`src/rtl/atm_if.sv`:
```
// atm_if: panel/keypad requests in, dispenser/display strobes out
interface atm_if;
  logic        card_in;
  logic        pin_entry;
  logic        withdrawal;
  logic        deposit;
  logic        balance_inquiry;
  logic        language_select;
  logic        ready;
  logic        error;
  logic        cash;
  logic        deposit_complete;
  logic [15:0] balance;
  logic [1:0]  language;
  modport master (
    output card_in, pin_entry, withdrawal, deposit, balance_inquiry, language_select,
    input  ready, error, cash, deposit_complete, balance, language
  );
  modport slave (
    input  card_in, pin_entry, withdrawal, deposit, balance_inquiry, language_select,
    output ready, error, cash, deposit_complete, balance, language
  );
endinterface

```
`src/rtl/atm_controller.sv`:
```
// atm_controller: ATM session sequencer with internal account and registered strobes
module atm_controller #(
  parameter logic [15:0] INIT_BALANCE = 16'd1000,
  parameter logic [15:0] WITHDRAW_AMT = 16'd100,
  parameter logic [15:0] DEPOSIT_AMT  = 16'd100,
  parameter int          PIN_TIMEOUT  = 32
) (
  input logic clk,
  input logic reset,
  atm_if.slave bus
);
  localparam int TW = $clog2(PIN_TIMEOUT + 1);
  typedef enum logic [1:0] {IDLE, WAIT_PIN, MENU, LOCKED} state_t;
  state_t          state_q, state_d;
  logic [TW-1:0]   timer_q, timer_d;
  logic [15:0]     account_q, account_d, balance_q, balance_d;
  logic [1:0]      language_q, language_d;
  logic            ready_q, error_q, cash_q, cash_d, dep_q, dep_d, txn_err;
  logic [3:0]      req, req_q, rise;
  logic [16:0]     dep_sum;
  assign req     = {bus.withdrawal, bus.deposit, bus.balance_inquiry, bus.language_select};
  assign rise    = req & ~req_q;
  assign dep_sum = {1'b0, account_q} + {1'b0, DEPOSIT_AMT};
  assign bus.ready            = ready_q;
  assign bus.error            = error_q;
  assign bus.cash             = cash_q;
  assign bus.deposit_complete = dep_q;
  assign bus.balance          = balance_q;
  assign bus.language         = language_q;
  // next state and transaction outcome; losing the card overrides everything
  always_comb begin
    state_d    = state_q;
    timer_d    = timer_q;
    account_d  = account_q;
    balance_d  = balance_q;
    language_d = language_q;
    cash_d     = 1'b0;
    dep_d      = 1'b0;
    txn_err    = 1'b0;
    if (state_q != IDLE && !bus.card_in) begin
      state_d    = IDLE;
      balance_d  = '0;
      language_d = '0;
    end else begin
      case (state_q)
        IDLE: if (bus.card_in) begin
          state_d    = WAIT_PIN;
          timer_d    = '0;
          language_d = '0;
        end
        WAIT_PIN: if (bus.pin_entry) state_d = MENU;
          else if (timer_q == TW'(PIN_TIMEOUT - 1)) state_d = LOCKED;
          else timer_d = timer_q + TW'(1);
        MENU: if (rise[3]) begin
          cash_d    = account_q >= WITHDRAW_AMT;
          txn_err   = !cash_d;
          account_d = cash_d ? account_q - WITHDRAW_AMT : account_q;
        end else if (rise[2]) begin
          dep_d     = !dep_sum[16];
          txn_err   = dep_sum[16];
          account_d = dep_d ? dep_sum[15:0] : account_q;
        end else if (rise[1]) balance_d = account_q;
          else if (rise[0]) language_d = language_q + 2'd1;
        default: ;
      endcase
    end
  end
  // state, account and registered outputs; request history tracks every cycle
  always_ff @(posedge clk) begin
    if (reset) begin
      state_q    <= IDLE;
      timer_q    <= '0;
      account_q  <= INIT_BALANCE;
      balance_q  <= '0;
      language_q <= '0;
      ready_q    <= 1'b0;
      error_q    <= 1'b0;
      cash_q     <= 1'b0;
      dep_q      <= 1'b0;
      req_q      <= '0;
    end else begin
      state_q    <= state_d;
      timer_q    <= timer_d;
      account_q  <= account_d;
      balance_q  <= balance_d;
      language_q <= language_d;
      ready_q    <= state_d == MENU;
      error_q    <= txn_err || state_d == LOCKED;
      cash_q     <= cash_d;
      dep_q      <= dep_d;
      req_q      <= req;
    end
  end
endmodule

```
`src/flat_wrapper.sv`:
```
// flat-port wrapper written by rule: the top's interface ports become plain ports
module atm_controller_flat 
#(
  parameter logic [15:0] INIT_BALANCE = 16'd1000,
  parameter logic [15:0] WITHDRAW_AMT = 16'd100,
  parameter logic [15:0] DEPOSIT_AMT  = 16'd100,
  parameter int          PIN_TIMEOUT  = 32
)
  (clk, reset, bus_card_in, bus_pin_entry, bus_withdrawal, bus_deposit, bus_balance_inquiry, bus_language_select, bus_ready, bus_error, bus_cash, bus_deposit_complete, bus_balance, bus_language);
  atm_if bus_i ();
  input logic clk;
  input logic reset;
  input wire logic [$bits(bus_i.card_in)-1:0] bus_card_in;
  input wire logic [$bits(bus_i.pin_entry)-1:0] bus_pin_entry;
  input wire logic [$bits(bus_i.withdrawal)-1:0] bus_withdrawal;
  input wire logic [$bits(bus_i.deposit)-1:0] bus_deposit;
  input wire logic [$bits(bus_i.balance_inquiry)-1:0] bus_balance_inquiry;
  input wire logic [$bits(bus_i.language_select)-1:0] bus_language_select;
  output wire logic [$bits(bus_i.ready)-1:0] bus_ready;
  output wire logic [$bits(bus_i.error)-1:0] bus_error;
  output wire logic [$bits(bus_i.cash)-1:0] bus_cash;
  output wire logic [$bits(bus_i.deposit_complete)-1:0] bus_deposit_complete;
  output wire logic [$bits(bus_i.balance)-1:0] bus_balance;
  output wire logic [$bits(bus_i.language)-1:0] bus_language;
  assign bus_i.card_in = bus_card_in;
  assign bus_i.pin_entry = bus_pin_entry;
  assign bus_i.withdrawal = bus_withdrawal;
  assign bus_i.deposit = bus_deposit;
  assign bus_i.balance_inquiry = bus_balance_inquiry;
  assign bus_i.language_select = bus_language_select;
  assign bus_ready = bus_i.ready;
  assign bus_error = bus_i.error;
  assign bus_cash = bus_i.cash;
  assign bus_deposit_complete = bus_i.deposit_complete;
  assign bus_balance = bus_i.balance;
  assign bus_language = bus_i.language;
  atm_controller #(.INIT_BALANCE(INIT_BALANCE), .WITHDRAW_AMT(WITHDRAW_AMT), .DEPOSIT_AMT(DEPOSIT_AMT), .PIN_TIMEOUT(PIN_TIMEOUT)) u_core (.clk(clk), .reset(reset), .bus(bus_i));
endmodule
```
`config.mk`:
```
export PLATFORM = asap7
export DESIGN_NAME = atm_controller_flat
export DESIGN_NICKNAME = d
export VERILOG_FILES = /design/src/rtl/atm_if.sv /design/src/rtl/atm_controller.sv /design/src/flat_wrapper.sv
export SDC_FILE = /design/constraint.sdc
export NUM_CORES = 1
export LEC_CHECK = 0
export BUFFER_PORTS_ARGS = -buffer_cell BUFx4_ASAP7_75t_R
export CORE_UTILIZATION = 55
export CORNER = BC
export DETAILED_ROUTE_END_ITERATION = 8
export GPL_TIMING_DRIVEN = 1
export PLACE_DENSITY = 0.79
export SLEW_MARGIN = 20
export SYNTH_ARGS = -nofsm -noshare
export SYNTH_HDL_FRONTEND = slang
export SYNTH_SLANG_ARGS = --single-unit
```
`constraint.sdc`:
```
# times in ps, capacitances in fF
create_clock -name clk -period 358 [get_ports clk]
set_input_delay 71.6 -clock clk [delete_from_list [all_inputs] [get_ports clk]]
set_output_delay 71.6 -clock clk [all_outputs]
set_load 0.5 [all_outputs]
```
Word-level counts from Yosys, hierarchy flattened
Index checks and enable logic that the tools add are counted.
{"block": "classes", "n_addsub": 4, "magnitude_cmp": 1, "n_eq_ne": 14, "n_mux": 23, "bitwise": 6, "n_reduce_logical": 17}
{"operator": "2-to-1 mux 16 bit", "n": 4}
{"operator": "2-to-1 mux 2 bit", "n": 9}
{"operator": "2-to-1 mux 6 bit", "n": 3}
{"operator": "adder 16 x 7 -> 17 bit (second input constant)", "n": 1}
{"operator": "greater-or-equal comparator 16 x 7 -> 1 bit (second input constant)", "n": 1}
{"operator": "subtractor 16 x 7 -> 16 bit (second input constant)", "n": 1}
{"operator": "!= test 2 bit (second input constant)", "n": 7}
{"operator": "one-hot mux 6 bit (2 select lines)", "n": 1}
{"operator": "AND reduction 5 bit", "n": 2}
{"operator": "one-hot mux 2 bit (2 select lines)", "n": 2}
{"operator": "nonzero test 2 bit", "n": 4}
{"operator": "adder 6 x 1 -> 6 bit (second input constant)", "n": 1}
{"operator": "== test 2 bit (second input constant)", "n": 3}
{"operator": "== test 6 x 5 -> 1 bit (second input constant)", "n": 1}
{"operator": "AND reduction 6 bit", "n": 1}
{"operator": "OR reduction 5 bit", "n": 1}
{"operator": "bitwise AND 4 bit", "n": 1}
{"operator": "2-to-1 mux 1 bit", "n": 4}
{"operator": "!= test 2 x 1 -> 1 bit (second input constant)", "n": 2}
{"operator": "inverter 1 bit", "n": 4}
{"operator": "inverter 4 bit", "n": 1}
{"operator": "AND reduction 4 bit", "n": 1}
{"operator": "OR reduction 4 bit", "n": 1}
{"operator": "logical NOT 1 bit", "n": 3}
{"operator": "6 further kinds", "n": 6}
{"block": "word_totals", "register_bits": 50, "input_bits": 8, "word_cells": 75}

Logic depth before layout (Yosys ltp)
Gate-level depths: netlist (run 1).
{"block": "logic_depth", "depth_word": 7, "mapped_depth": 7}

Least setup slack after synthesis (run 1)
Ideal clock, no wire load.
{"block": "synth_timing", "path_type": "input -> register", "from": "input port bus_card_in", "to": "register u_core.account_q[12]", "setup_ps": 15.1, "arrival_ps": 200.7, "slack_ps": 142.3, "cell_stages": 7, "path_cell_list": "BUFx2 INVx1 OR4x2 AOI221x1 BUFx6f AND3x1 OA21x2"}
{"block": "synth_between", "elab_chain_len": 4}
{"element": "start, declared", "line_no": "flat_wrapper.sv:13", "text": "input wire logic [$bits(bus_i.card_in)-1:0] bus_card_in;"}
{"element": "logical NOT 1 bit", "line_no": "atm_controller.sv:40", "text": "if (state_q != IDLE && !bus.card_in) begin"}
{"element": "logical AND 1 bit", "line_no": "atm_controller.sv:40"}
{"element": "inverter 1 bit (no line)"}
{"element": "AND reduction 5 bit (no line)"}
{"element": "end signal, assigned", "line_no": "atm_controller.sv:84", "text": "account_q <= account_d;"}
{"element": "end, declared", "line_no": "atm_controller.sv:16", "text": "logic [15:0] account_q, account_d, balance_q, balance_d;"}
Every way passes these cells.
A chain may end at the register's enable or synchronous reset.

Final worst setup path (run 1)
{"block": "layout_timing", "from": "register u_core.account_q[2]", "to": "register u_core.account_q[6]"}
{"block": "layout_between", "elab_chain_len": 4, "word_cells_on_any_way": 10}
{"element": "adder 16 x 7 -> 17 bit", "line_no": "atm_controller.sv:23", "text": "assign dep_sum = {1'b0, account_q} + {1'b0, DEPOSIT_AMT};"}
{"element": "2-to-1 mux 16 bit", "line_no": "atm_controller.sv:61", "text": "account_d = dep_d ? dep_sum[15:0] : account_q;"}
{"element": "2-to-1 mux 16 bit", "line_no": "atm_controller.sv:58", "text": "end else if (rise[2]) begin"}
{"element": "2-to-1 mux 16 bit", "line_no": "atm_controller.sv:54", "text": "MENU: if (rise[3]) begin"}
Several ways; a longest one is shown, not always the timed one. The select of a mux whose other input is x is not followed.

==> results by group, run 1 <==
Global route
  – Global-route wire length before repair: 986 um
  – Largest net degree at the start of global routing: 29
  – Overflow after GRT: 0
  – Vias in the first global route: 2329
  – GRT Overall Usage: 7.40%

Run
  – Max-cap violation count: 0

Floorplan
  – Core area: 63.4 um^2
  – Die height: 10.1 um
  – I/O pin cnt: 30
  – Initial core utilization: 57.3%
  – Die W: 10.1 um
  – # rows: 29
  – Die footprint: 103 um^2

Drt
  – Routed len/inst: 1.57 um
  – DRC: 0
  – Pre-Repair DR Iteration Count: 4
  – DRT antenna net count: 0
  – Detailed-route wire length: 580 um
  – DR vias: 2550
  – Vias per inst: 6.91
  – Iter 0 DRT Violations: 69

Synth
  – Flops & latches, synth: 46
  – Synth Warn #: 1
  – Post-Syn Area per Cell: 0.125 um^2
  – Count of cell types in the netlist: 36
  – Post-Syn Area: 36.4 um^2
  – Seq/Total Area, Yosys: 36.9%
  – Primary FF master, synth: DFFHQNx1
  – Synth Instances: 291
  – Asr flop ratio synth: 0%

Placement
  – PortBufs: 27
  – DP Cell Count: 361
  – Gp weighted congestion: 0.497
  – Hpwl dp: 439 um

Finish
  – Most frequent cells in the layout: 46 x DFFHQNx1, 44 x INVx1, 27 x BUFx4, 24 x NAND2x1, 22 x OA211x2
  – NumNets Final: 318
  – Fill cells: 364
  – Most common cell after layout, fill and taps aside: DFFHQNx1
  – Multi-input logic area: 19.2 um^2
  – Diode count: 0
  – Cell Count, Final, Fillers Out: 369
  – Area growth syn-to-layout: 11.2%
  – Register Area: 13.4 um^2
  – Layout cell share with drive strength beyond 1: 32.5%

Power
  – Worst VDD drop: 2900 uV
  – Leakage power: 26.3 nW
  – Pwr Density: 9520 mW/mm^2

Timing
  – Post-Route Skew: 4.89 ps
  – Final min period: 252 ps
  – Setup violators final: 0
  – Fin. max-slew vios: 0
  – Hold Violations, Final: 0
  – Slew Limit Headroom: 71.9%
  – Max Freq: 3.98 GHz
  – Final period util: 70.3%
  – Setup TNS: 0 ps
  – Worst slew pin tran: 90.0 ps
  – RSZ-0062 raised after global routing: false

Worst setup path
  – Worst Setup SP: u_core.account_q[2]
  – Crit Path Max Fanout: 15
  – Nature of the critical path endpoint: flop
  – Startpoint Class: flop
  – Worst reg2reg path startpoint: u_core.account_q[2]
  – Critical R2R Capture: u_core.account_q[6]
  – Arr. time, crit path: 286 ps
  – Crit path required time: 392 ps
  – R2R Setup Slk: 106 ps
  – Crit path kind: reg2reg
  – R2R cell count: 6

Clock tree
  – Num CTS Buffers: 5
  – TritonCTS Sinks: 46
  – Root Driver: BUFx2
  – H-tree depth: 2
  – Post-CTS Hold Fix Bufs: 0
  – Max Root-Sink Buffers: 2
  – Post-CTS Setup Inserts: 0
  – Later-pin clock latency in the skew report: 42 ps
  – TritonCTS clock tree: done
  – Cts repair resizes: 0
  – Clock transition at path regs: 32 ps

Hold path
  – Hold wc startpoint: u_core.timer_q[3]
  – WHS Endpoint: u_core.timer_q[3]
  – WHS Path Cells: 1
  – Hold Path Class: reg2reg

Outcome
  – Status: completed
## worst max-delay path by stage
stage / slack, ps / cells after the start / to
final: 106 / 6 / u_core.account_q[6]
after global routing: 99 / 6 / u_core.account_q[7]
after CTS: 109 / 6 / u_core.account_q[6]
after detailed placement: 76 / 7 / u_core.account_q[14]
after global placement: 79 / 7 / u_core.account_q[11]
after floorplan: 142 / 7 / u_core.account_q[12]
## Yosys cell counts, types with 2 or more instances
| cell | number | area [um^2] |
|---|---|---|
| AND2x2 | 17 | 1.49 |
| AND3x1 | 21 | 1.84 |
| AND4x1 | 4 | 0.408 |
| AND4x2 | 2 | 0.233 |
| AND5x1 | 2 | 0.233 |
| AO21x1 | 15 | 1.31 |
| AO21x2 | 6 | 0.612 |
| AO32x1 | 3 | 0.350 |
| AOI21x1 | 13 | 1.52 |
| AOI221x1 | 2 | 0.408 |
| BUFx2 | 10 | 0.729 |
| BUFx4f | 2 | 0.233 |
| BUFx6f | 5 | 0.729 |
| DFFHQNx1 | 46 | 13.4 |
| INVx1 | 44 | 1.92 |
| NAND2x1 | 24 | 2.10 |
| NAND3x1 | 5 | 0.802 |
| NOR2x1 | 5 | 0.437 |
| NOR3x1 | 2 | 0.321 |
| OA211x2 | 22 | 2.57 |
| OA21x2 | 9 | 0.919 |
| OA22x2 | 2 | 0.292 |
| OAI21x1 | 7 | 0.816 |
| OR3x1 | 8 | 0.700 |
| OR3x4 | 2 | 0.262 |
| OR4x1 | 3 | 0.306 |
## logic make-up after synthesis
| logic type | synth area share [%] |
|---|---|
| DFF | 36.9 |
| AOI/OAI and AO/OA | 25.0 |
| and+or+nand+nor | 26.9 |
| buffers and inverters | 10.2 |
| xor gates and xnor gates | 0.922 |
| other | 0.120 |
## layout make-up
class                   count  share of cell area (%)
clock buffers               8                    2.85
inverters                  44                    4.76
multi-input cells         182                    47.4
flip-flops and latches     46                    33.2
well taps                  58                    4.18
tie cells                   2                   0.216
repair buffers             29                    7.39
## worst max-delay path, cell delays in order (launching register included)
cell and delay [ps]:
DFFHQNx1 66, AND3x1 38, OA21x2 29, AOI221x1 42, BUFx6f 33, NAND3x1 14
AO21x2 17
## flip-flops by register name (all words and copies together), names as in the netlist
signal,count
u_core.account_q,14
u_core.bus.balance,14
u_core.bus.cash,1
u_core.bus.deposit_complete,1
u_core.bus.error,1
u_core.bus.language,2
u_core.bus.ready,1
u_core.req_q,4
u_core.state_q,2
u_core.timer_q,6
## report_power, final
part | internal, mW | total [mW] | switching (mW)
sequential | 0.196 | 0.200 | 0.00374
clock | 0.0820 | 0.147 | 0.0652
combinational | 0.0171 | 0.0377 | 0.0206
total | 0.295 | 0.385 | 0.0896
## layer usage
layer	GRT usage [%]	wire length [um]	vias up
M1	-	-	1032
M2	18.1	237	1343
M3	13.5	258	150
M4	2.51	70	25
M5	2.11	13	0
M6	0	0	0
M7	0	0	-
## stage by stage
| step | setup WS [ps] | power (mW) | hold WS (ps) | utilization, % | area (um^2) |
|---|---|---|---|---|---|
| 2_1_floorplan | 142 | 0.239 | 39.6 | - | 36.4 |
| 3_3_place_gp | 78.9 | 0.245 | 41.9 | 62.0 | 39.3 |
| 3_5_place_dp | 76.3 | 0.245 | 41.5 | 62.0 | 39.3 |
| 4_1_cts | 109 | 0.386 | 43.4 | 63.8 | 40.4 |
| 5_1_grt | 99.0 | 0.393 | 42.6 | 63.8 | 40.4 |
| 6_report | 106 | 0.385 | 43.4 | 63.8 | 40.4 |
(Power assumes the default switching activity.)
==> run 2: changes to the inputs <==
--- a/config.mk
+++ b/config.mk
@@ -6,11 +6,11 @@
 export NUM_CORES = 1
 export LEC_CHECK = 0
 export BUFFER_PORTS_ARGS = -buffer_cell BUFx4_ASAP7_75t_R
-export CORE_UTILIZATION = 55
+export CORE_UTILIZATION = 53
 export CORNER = BC
 export DETAILED_ROUTE_END_ITERATION = 8
 export GPL_TIMING_DRIVEN = 1
-export PLACE_DENSITY = 0.79
+export PLACE_DENSITY = 0.8
 export SLEW_MARGIN = 20
 export SYNTH_ARGS = -nofsm -noshare
 export SYNTH_HDL_FRONTEND = slang
==> constraint.sdc (replaced) <==
# times in ps, capacitances in fF
create_clock -name clk -period 230 [get_ports clk]
set_input_delay 46 -clock clk [delete_from_list [all_inputs] [get_ports clk]]
set_output_delay 46 -clock clk [all_outputs]
set_load 0.5 [all_outputs]
==> run 2 against run 1 <==
Against the previous run: first-iteration DRC count up 64%; count of clock-buffer cells in the layout down 1; total power up 38%; combinational power up 68%; sequential share of layout area down 0.64 points; critical path type unchanged; critical path depth unchanged; worst hold slack worse by 24 ps; largest cell class unchanged; clock power up 6%; non-clock buffer count up 13.
==> results by group, run 2 (synthesis results as in run 1) <==
Outcome
  – Status: completed

Global route
  – Vias in the first global route: 2364 (+1.5%)
  – Gr busiest metal: M2
  – GR Util M4: 1.87% (-0.64 points)
  – GR Util M3: 14.0% (+0.51 points)
  – M2 Usage GRT: 16.9% (-1.2 points)
  – Overflow after GRT: 0 (unchanged)
  – Largest net degree at the start of global routing: 29 (unchanged)
  – Global-route wire length before repair: 1.02 mm (+3.4%)
  – GRT Overall Usage: 7.15% (-0.24 points)

Clock tree
  – TritonCTS clock tree: done
  – Num CTS Buffers: 5 (unchanged)
  – Clock transition at path regs: 32 ps (about the same)
  – Max Root-Sink Buffers: 2 (unchanged)
  – Root Driver: BUFx2
  – Cts repair resizes: 0 (unchanged)
  – TritonCTS Sinks: 46 (unchanged)
  – H-tree depth: 2 (unchanged)
  – Later-pin clock latency in the skew report: 42 ps (about the same)
  – Post-CTS Hold Fix Bufs: 0 (unchanged)
  – Post-CTS Setup Inserts: 0 (unchanged)

Floorplan
  – Core area: 66.5 um^2 (+4.8%)
  – Die W: 10.3 um (+1.5%)
  – # rows: 30 (+3.4%)
  – Initial core utilization: 54.7% (-2.6 points)
  – Die height: 10.3 um (+1.5%)
  – Die footprint: 106 um^2 (+3.0%)
  – I/O pin cnt: 30 (unchanged)

Timing
  – Setup violators final: 0 (unchanged)
  – Max Freq: 4.74 GHz (+19%)
  – Hold Violations, Final: 0 (unchanged)
  – Final min period: 211 ps (-40.4 ps)
  – Post-Route Skew: 3.73 ps (-1.16 ps)
  – Fin. max-slew vios: 0 (unchanged)
  – Setup TNS: 0 ps (unchanged)
  – RSZ-0062 raised after global routing: false
  – Final period util: 91.8% (+22 points)
  – Slew Limit Headroom: 83.8% (+12 points)
  – Worst slew pin tran: 51.8 ps (-38.1 ps)

Drt
  – DRC: 0 (unchanged)
  – Vias per inst: 6.75 (-2.4%)
  – DR vias: 2591 (+1.6%)
  – Detailed-route wire length: 604 um (+4.1%)
  – Iter 0 DRT Violations: 113 (+64%)
  – Pre-Repair DR Iteration Count: 3 (-1)
  – DRT antenna net count: 0 (unchanged)
  – Routed len/inst: 1.57 um (about the same)

Placement
  – Gp weighted congestion: 0.496 (about the same)
  – Dpl cell area: 40.5 um^2 (+3.2%)
  – Hpwl dp: 475 um (+8.1%)
  – PortBufs: 27 (unchanged)

Finish
  – Diode count: 0 (unchanged)
  – Post-route cell area: 41.2 um^2 (+2.0%)
  – Post-Route Utilization: 62.0% (-1.7 points)
  – Most frequent cells in the layout: 46 x DFFHQNx1, 44 x INVx1, 27 x BUFx4, 24 x NAND2x1, 22 x OA211x2
  – NumNets Final: 331 (+4.1%)
  – Layout cell share with drive strength beyond 1: 35.2% (+2.7 points)
  – Area growth syn-to-layout: 13.4%
  – Most common cell after layout, fill and taps aside: DFFHQNx1

Power
  – Pwr Density: 12900 mW/mm^2 (+35%)
  – Worst VDD drop: 3630 uV (+25%)
  – Leakage power: 27.4 nW (+4.3%)

Worst setup path
  – Crit path required time: 272 ps (-120 ps)
  – Arr. time, crit path: 253 ps (-32 ps)
  – Startpoint Class: flop
  – Nature of the critical path endpoint: flop
  – Crit path kind: reg2reg
  – Crit Path Max Fanout: 21 (+6)

Hold path
  – Hold Path Class: in2reg

Run
  – Max-cap violation count: 0 (unchanged)
[run 2: cell types whose count changed in the layout (fill, tap and decap cells not counted)]
cell,before,now
BUFx12,1,0
BUFx24,1,0
BUFx3,1,13
BUFx4f,1,2
BUFx6f,1,2
INVx5,0,1
[run 2: per-layer routing]
| metal | routed length (um) | vias up |
|---|---|---|
| M7 | 0 | - |
| M5 | 16 | 0 |
| M3 | 287 | 133 |
| M4 | 49 | 21 |
| M6 | 0 | 0 |
| M1 | - | 1058 |
| M2 | 251 | 1379 |
[run 2: cell type report]
class                           instances  area (um^2)
Clock buffer                            7        0.598
Clock inverter                          1        0.102
Fill cell                             341         25.2
Inverter                               44         1.92
Multi-Input combinational cell        182         19.2
Sequential cell                        46         13.4
Tap cell                               60         1.75
Tie cell                                2       0.0875
Timing Repair Buffer                   42         4.18
[run 2: metrics by stage]
step | power [mW] | worst slack [ps] | cells | hold slack (ps)
2_1_floorplan | 0.372 | 28.6 | 292 | 39.6
3_3_place_gp | 0.384 | 25.4 | 376 | 41.8
3_5_place_dp | 0.385 | 23.1 | 376 | 41.9
4_1_cts | 0.530 | 23.1 | 384 | 18.9
5_1_grt | 0.543 | 15.8 | 384 | 17.4
6_report | 0.530 | 18.8 | 384 | 18.9
[run 2: where the power goes]
| part | internal, mW | switching (mW) | leakage [nW] | total, mW |
|---|---|---|---|---|
| clock network | 0.0545 | 0.102 | 0.473 | 0.156 |
| logic | 0.0293 | 0.0342 | 19.6 | 0.0635 |
| registers | 0.305 | 0.00474 | 7.32 | 0.310 |
[run 2: path summary, 6_finish.rpt]
kind                             start                    to  slack (ps)  cells past startpoint
hold / removal     bus_language_select       u_core.req_q[0]          19                      2
setup reg to reg  u_core.account_q[11]  u_core.account_q[15]          19                      6
setup / recovery  u_core.account_q[11]  u_core.account_q[15]          19                      6
hold reg to reg      u_core.timer_q[3]     u_core.timer_q[3]          44                      1
[run 2: worst max-delay path, cell delays in order (launching register included)]
cell and delay [ps]:
DFFHQNx1 51, AND4x1 30, AND4x2 32, AOI221x1 16, BUFx6f 23, OA211x2 35
AO21x2 18
==> run 3: changes to the inputs <==
--- a/config.mk
+++ b/config.mk
@@ -5,8 +5,9 @@
 export SDC_FILE = /design/constraint.sdc
 export NUM_CORES = 1
 export LEC_CHECK = 0
+export ABC_AREA = 1
 export BUFFER_PORTS_ARGS = -buffer_cell BUFx4_ASAP7_75t_R
-export CORE_UTILIZATION = 53
+export CORE_UTILIZATION = 54
 export CORNER = BC
 export DETAILED_ROUTE_END_ITERATION = 8
 export GPL_TIMING_DRIVEN = 1
@@ -15,3 +16,4 @@
 export SYNTH_ARGS = -nofsm -noshare
 export SYNTH_HDL_FRONTEND = slang
 export SYNTH_SLANG_ARGS = --single-unit
+export TNS_END_PERCENT = 20
==> constraint.sdc (replaced) <==
# times in ps, capacitances in fF
create_clock -name clk -period 230 [get_ports clk]
set_input_delay 46 -clock clk [delete_from_list [all_inputs] [get_ports clk]]
set_output_delay 46 -clock clk [all_outputs]
set_load 10 [all_outputs]
==> run 3 against run 2 <==
Against the previous run: combinational power is 33% higher; non-clock buffer count up 6; cell area is 10% higher; global-route usage is essentially flat; register-to-register slack worse by 9 ps; critical path depth grew 4; cell count grew 11%; die area grew 5.1%; via count is 2.4% lower; synthesized area increased by 8.3%; routed wire length up 2.6%; count of clock-buffer cells in the layout increased by 1; largest power group unchanged; highest routed layer unchanged.
==> results by group, run 3 <==
Drt
  – Detailed-route wire length: 620 um (+2.6%)
  – Iter 0 DRT Violations: 71 (-37%)
  – Pre-Repair DR Iteration Count: 3 (unchanged)
  – Vias per inst: 5.94 (-12%)
  – DRC: 0 (unchanged)
  – DR vias: 2530 (-2.4%)
  – Routed len/inst: 1.46 um (-7.5%)
  – DRT antenna net count: 0 (unchanged)

Placement
  – Hpwl dp: 491 um (+3.4%)
  – Pre-CTS WS: 12.9 ps (-10.2 ps)
  – PortBufs: 27 (unchanged)
  – DP Cell Count: 417 (+11%)
  – Dpl cell area: 44.3 um^2 (+9.3%)
  – Gp weighted congestion: 0.521 (+4.9%)

Clock tree
  – Later-pin clock latency in the skew report: 41 ps (about the same)
  – Num CTS Buffers: 5 (unchanged)
  – Post-CTS Hold Fix Bufs: 0 (unchanged)
  – H-tree depth: 2 (unchanged)
  – Max Root-Sink Buffers: 2 (unchanged)
  – Clock transition at path regs: 32 ps (about the same)
  – TritonCTS clock tree: done
  – TritonCTS Sinks: 46 (unchanged)
  – Root Driver: BUFx2

Finish
  – Area growth syn-to-layout: 15.7%
  – Most common cell after layout, fill and taps aside: INVx1
  – Cell Count, Final, Fillers Out: 426 (+11%)
  – Most frequent cells in the layout: 54 x INVx1, 45 x DFFHQNx1, 40 x NAND2x1, 29 x NOR2x1, 27 x BUFx4
  – Layout cell share with drive strength beyond 1: 32.1% (-3.0 points)
  – Diode count: 0 (unchanged)
  – Post-Route Utilization: 64.2% (+2.2 points)
  – Post-route cell area: 45.6 um^2 (+10%)
  – NumNets Final: 371 (+12%)

Power
  – Leakage power: 30.4 nW (+11%)
  – Worst VDD drop: 3850 uV (+6.0%)
  – Total chip power: 0.623 mW (+18%)
  – Pwr Density: 13700 mW/mm^2 (+6.4%)

Timing
  – Hold Violations, Final: 0 (unchanged)
  – Final min period: 220 ps (+9.29 ps)
  – Max Freq: 4.54 GHz (-4.2%)
  – Post-Route Skew: 3.96 ps (+0.229 ps)
  – Setup violators final: 0 (unchanged)
  – RSZ-0062 raised after global routing: false
  – Fin worst setup slack: 9.55 ps (-9.29 ps)
  – Fin. max-slew vios: 0 (unchanged)
  – Setup TNS: 0 ps (unchanged)
  – Worst slew pin tran: 66.7 ps (+14.9 ps)
  – Final period util: 95.8% (+4.0 points)
  – Slew Limit Headroom: 79.1% (-4.7 points)
  – WHS: 20.0 ps (+1.10 ps)

Worst setup path
  – Critical R2R Capture: u_core.account_q[7]
  – Worst Setup SP: u_core.account_q[2]
  – Nature of the critical path endpoint: flop
  – R2R Setup Slk: 10 ps (-9 ps)
  – Crit Path Max Fanout: 8 (-62%)
  – Startpoint Class: flop
  – Worst reg2reg path startpoint: u_core.account_q[2]
  – Crit path capture: u_core.account_q[7]
  – R2R cell count: 10 (+4)
  – Crit path kind: reg2reg
  – Arr. time, crit path: 251 ps (-2 ps)
  – Crit path required time: 261 ps (-11 ps)

Synth
  – Dominant cell type by area after synthesis: DFFHQNx1
  – Count of cell types in the netlist: 35 (-2.8%)
  – Synth Warn #: 1 (unchanged)
  – Flops & latches, synth: 46 (unchanged)
  – Post-Syn Area per Cell: 0.122 um^2 (-2.4%)
  – Asr flop ratio synth: 0% (unchanged)
  – Top-area cell type share of the netlist area: 34.0% (-2.8 points)
  – Most common cell in the netlist: INVx1
  – Synth Instances: 323 (+11%)
  – Most frequent cells after synthesis: 54 x INVx1, 46 x DFFHQNx1, 40 x NAND2x1, 29 x NOR2x1, 20 x AND2x2
  – Dominant cells by area after synthesis: DFFHQNx1 34%, NAND2x1 8.9%, NOR2x1 6.4%
  – Seq/Total Area, Yosys: 34.0% (-2.8 points)
  – Post-Syn Area: 39.4 um^2 (+8.3%)
  – Primary FF master, synth: DFFHQNx1

Outcome
  – Status: completed

Floorplan
  – Die W: 10.5 um (+2.5%)
  – Initial core utilization: 55.5% (+0.82 points)
  – # rows: 31 (+3.3%)
  – Core area: 71.0 um^2 (+6.7%)
  – Die height: 10.5 um (+2.5%)
  – I/O pin cnt: 30 (unchanged)
  – Die footprint: 111 um^2 (+5.1%)

Global route
  – Largest net degree at the start of global routing: 29 (unchanged)
  – Vias in the first global route: 2407 (+1.8%)
  – Global-route wire length before repair: 1.04 mm (+2.3%)
  – Overflow after GRT: 0 (unchanged)
  – GRT Overall Usage: 7.19% (+0.036 points)

Hold path
  – Hold Path Class: in2reg

Run
  – Max-cap violation count: 0 (unchanged)
[run 3: cells by family (layout without fill, tap and decap cells)]
group	count (synthesis)	count (layout)	synth area share (%)
buf+inv	73	113	10.5
flops	46	46	34.0
simple gates	130	130	33.6
xor+xnor	5	5	2.04
other cells	1	2	0.111
compound gates	68	68	19.7
[run 3: per-layer routing]
metal  wire length, um  track usage (%)  share of wire [%]
M2                 266             17.3                 43
M3                 289             13.6                 47
M4                  45             1.75                7.3
M5                  19             2.32                3.1
M6                   0                0                  0
M7                   0                0                  0
[run 3: worst min path at each step]
stage	start	to	slack, ps	depth (start not counted)
2_1_floorplan	u_core.timer_q[5]	u_core.timer_q[5]	33	1
3_3_place_gp	u_core.timer_q[5]	u_core.timer_q[5]	34	1
3_5_place_dp	u_core.timer_q[5]	u_core.timer_q[5]	34	1
4_1_cts	bus_deposit	u_core.req_q[2]	19	2
5_1_grt	bus_deposit	u_core.req_q[2]	18	2
6_report	reset	u_core.timer_q[1]	20	2
[run 3: cell type report]
| class | instances | area (um^2) |
|---|---|---|
| multi-input cells | 203 | 21.8 |
| flip-flops and latches | 46 | 13.4 |
| well taps | 62 | 1.81 |
| inverters | 57 | 2.58 |
| tie cells | 2 | 0.0875 |
| clock buffers | 8 | 1.15 |
| fillers | 371 | 25.4 |
| repair buffers | 48 | 4.71 |
[run 3: where the power goes]
part	switching, mW	internal, mW
clock network	0.101	0.128
registers	0.00391	0.306
logic	0.0511	0.0332
total	0.156	0.467
[run 3: critical path: stages, from the launching register on]
cell and delay, ps:
DFFHQNx1 55, NAND2x1 21, OAI21x1 18, NAND2x2 15, NOR2x2 9, AOI21x1 18
NAND2x2 18, BUFx3 23, NOR2x1 13, AOI21x1 10, OAI21x1 7
[run 3: what timing repair did]
| item | in CTS | in global routing |
|---|---|---|
| setup buffers | 0 | 1 |
| resized for setup | 0 | 1 |
| setup endpoints to repair | 0 | 2 |
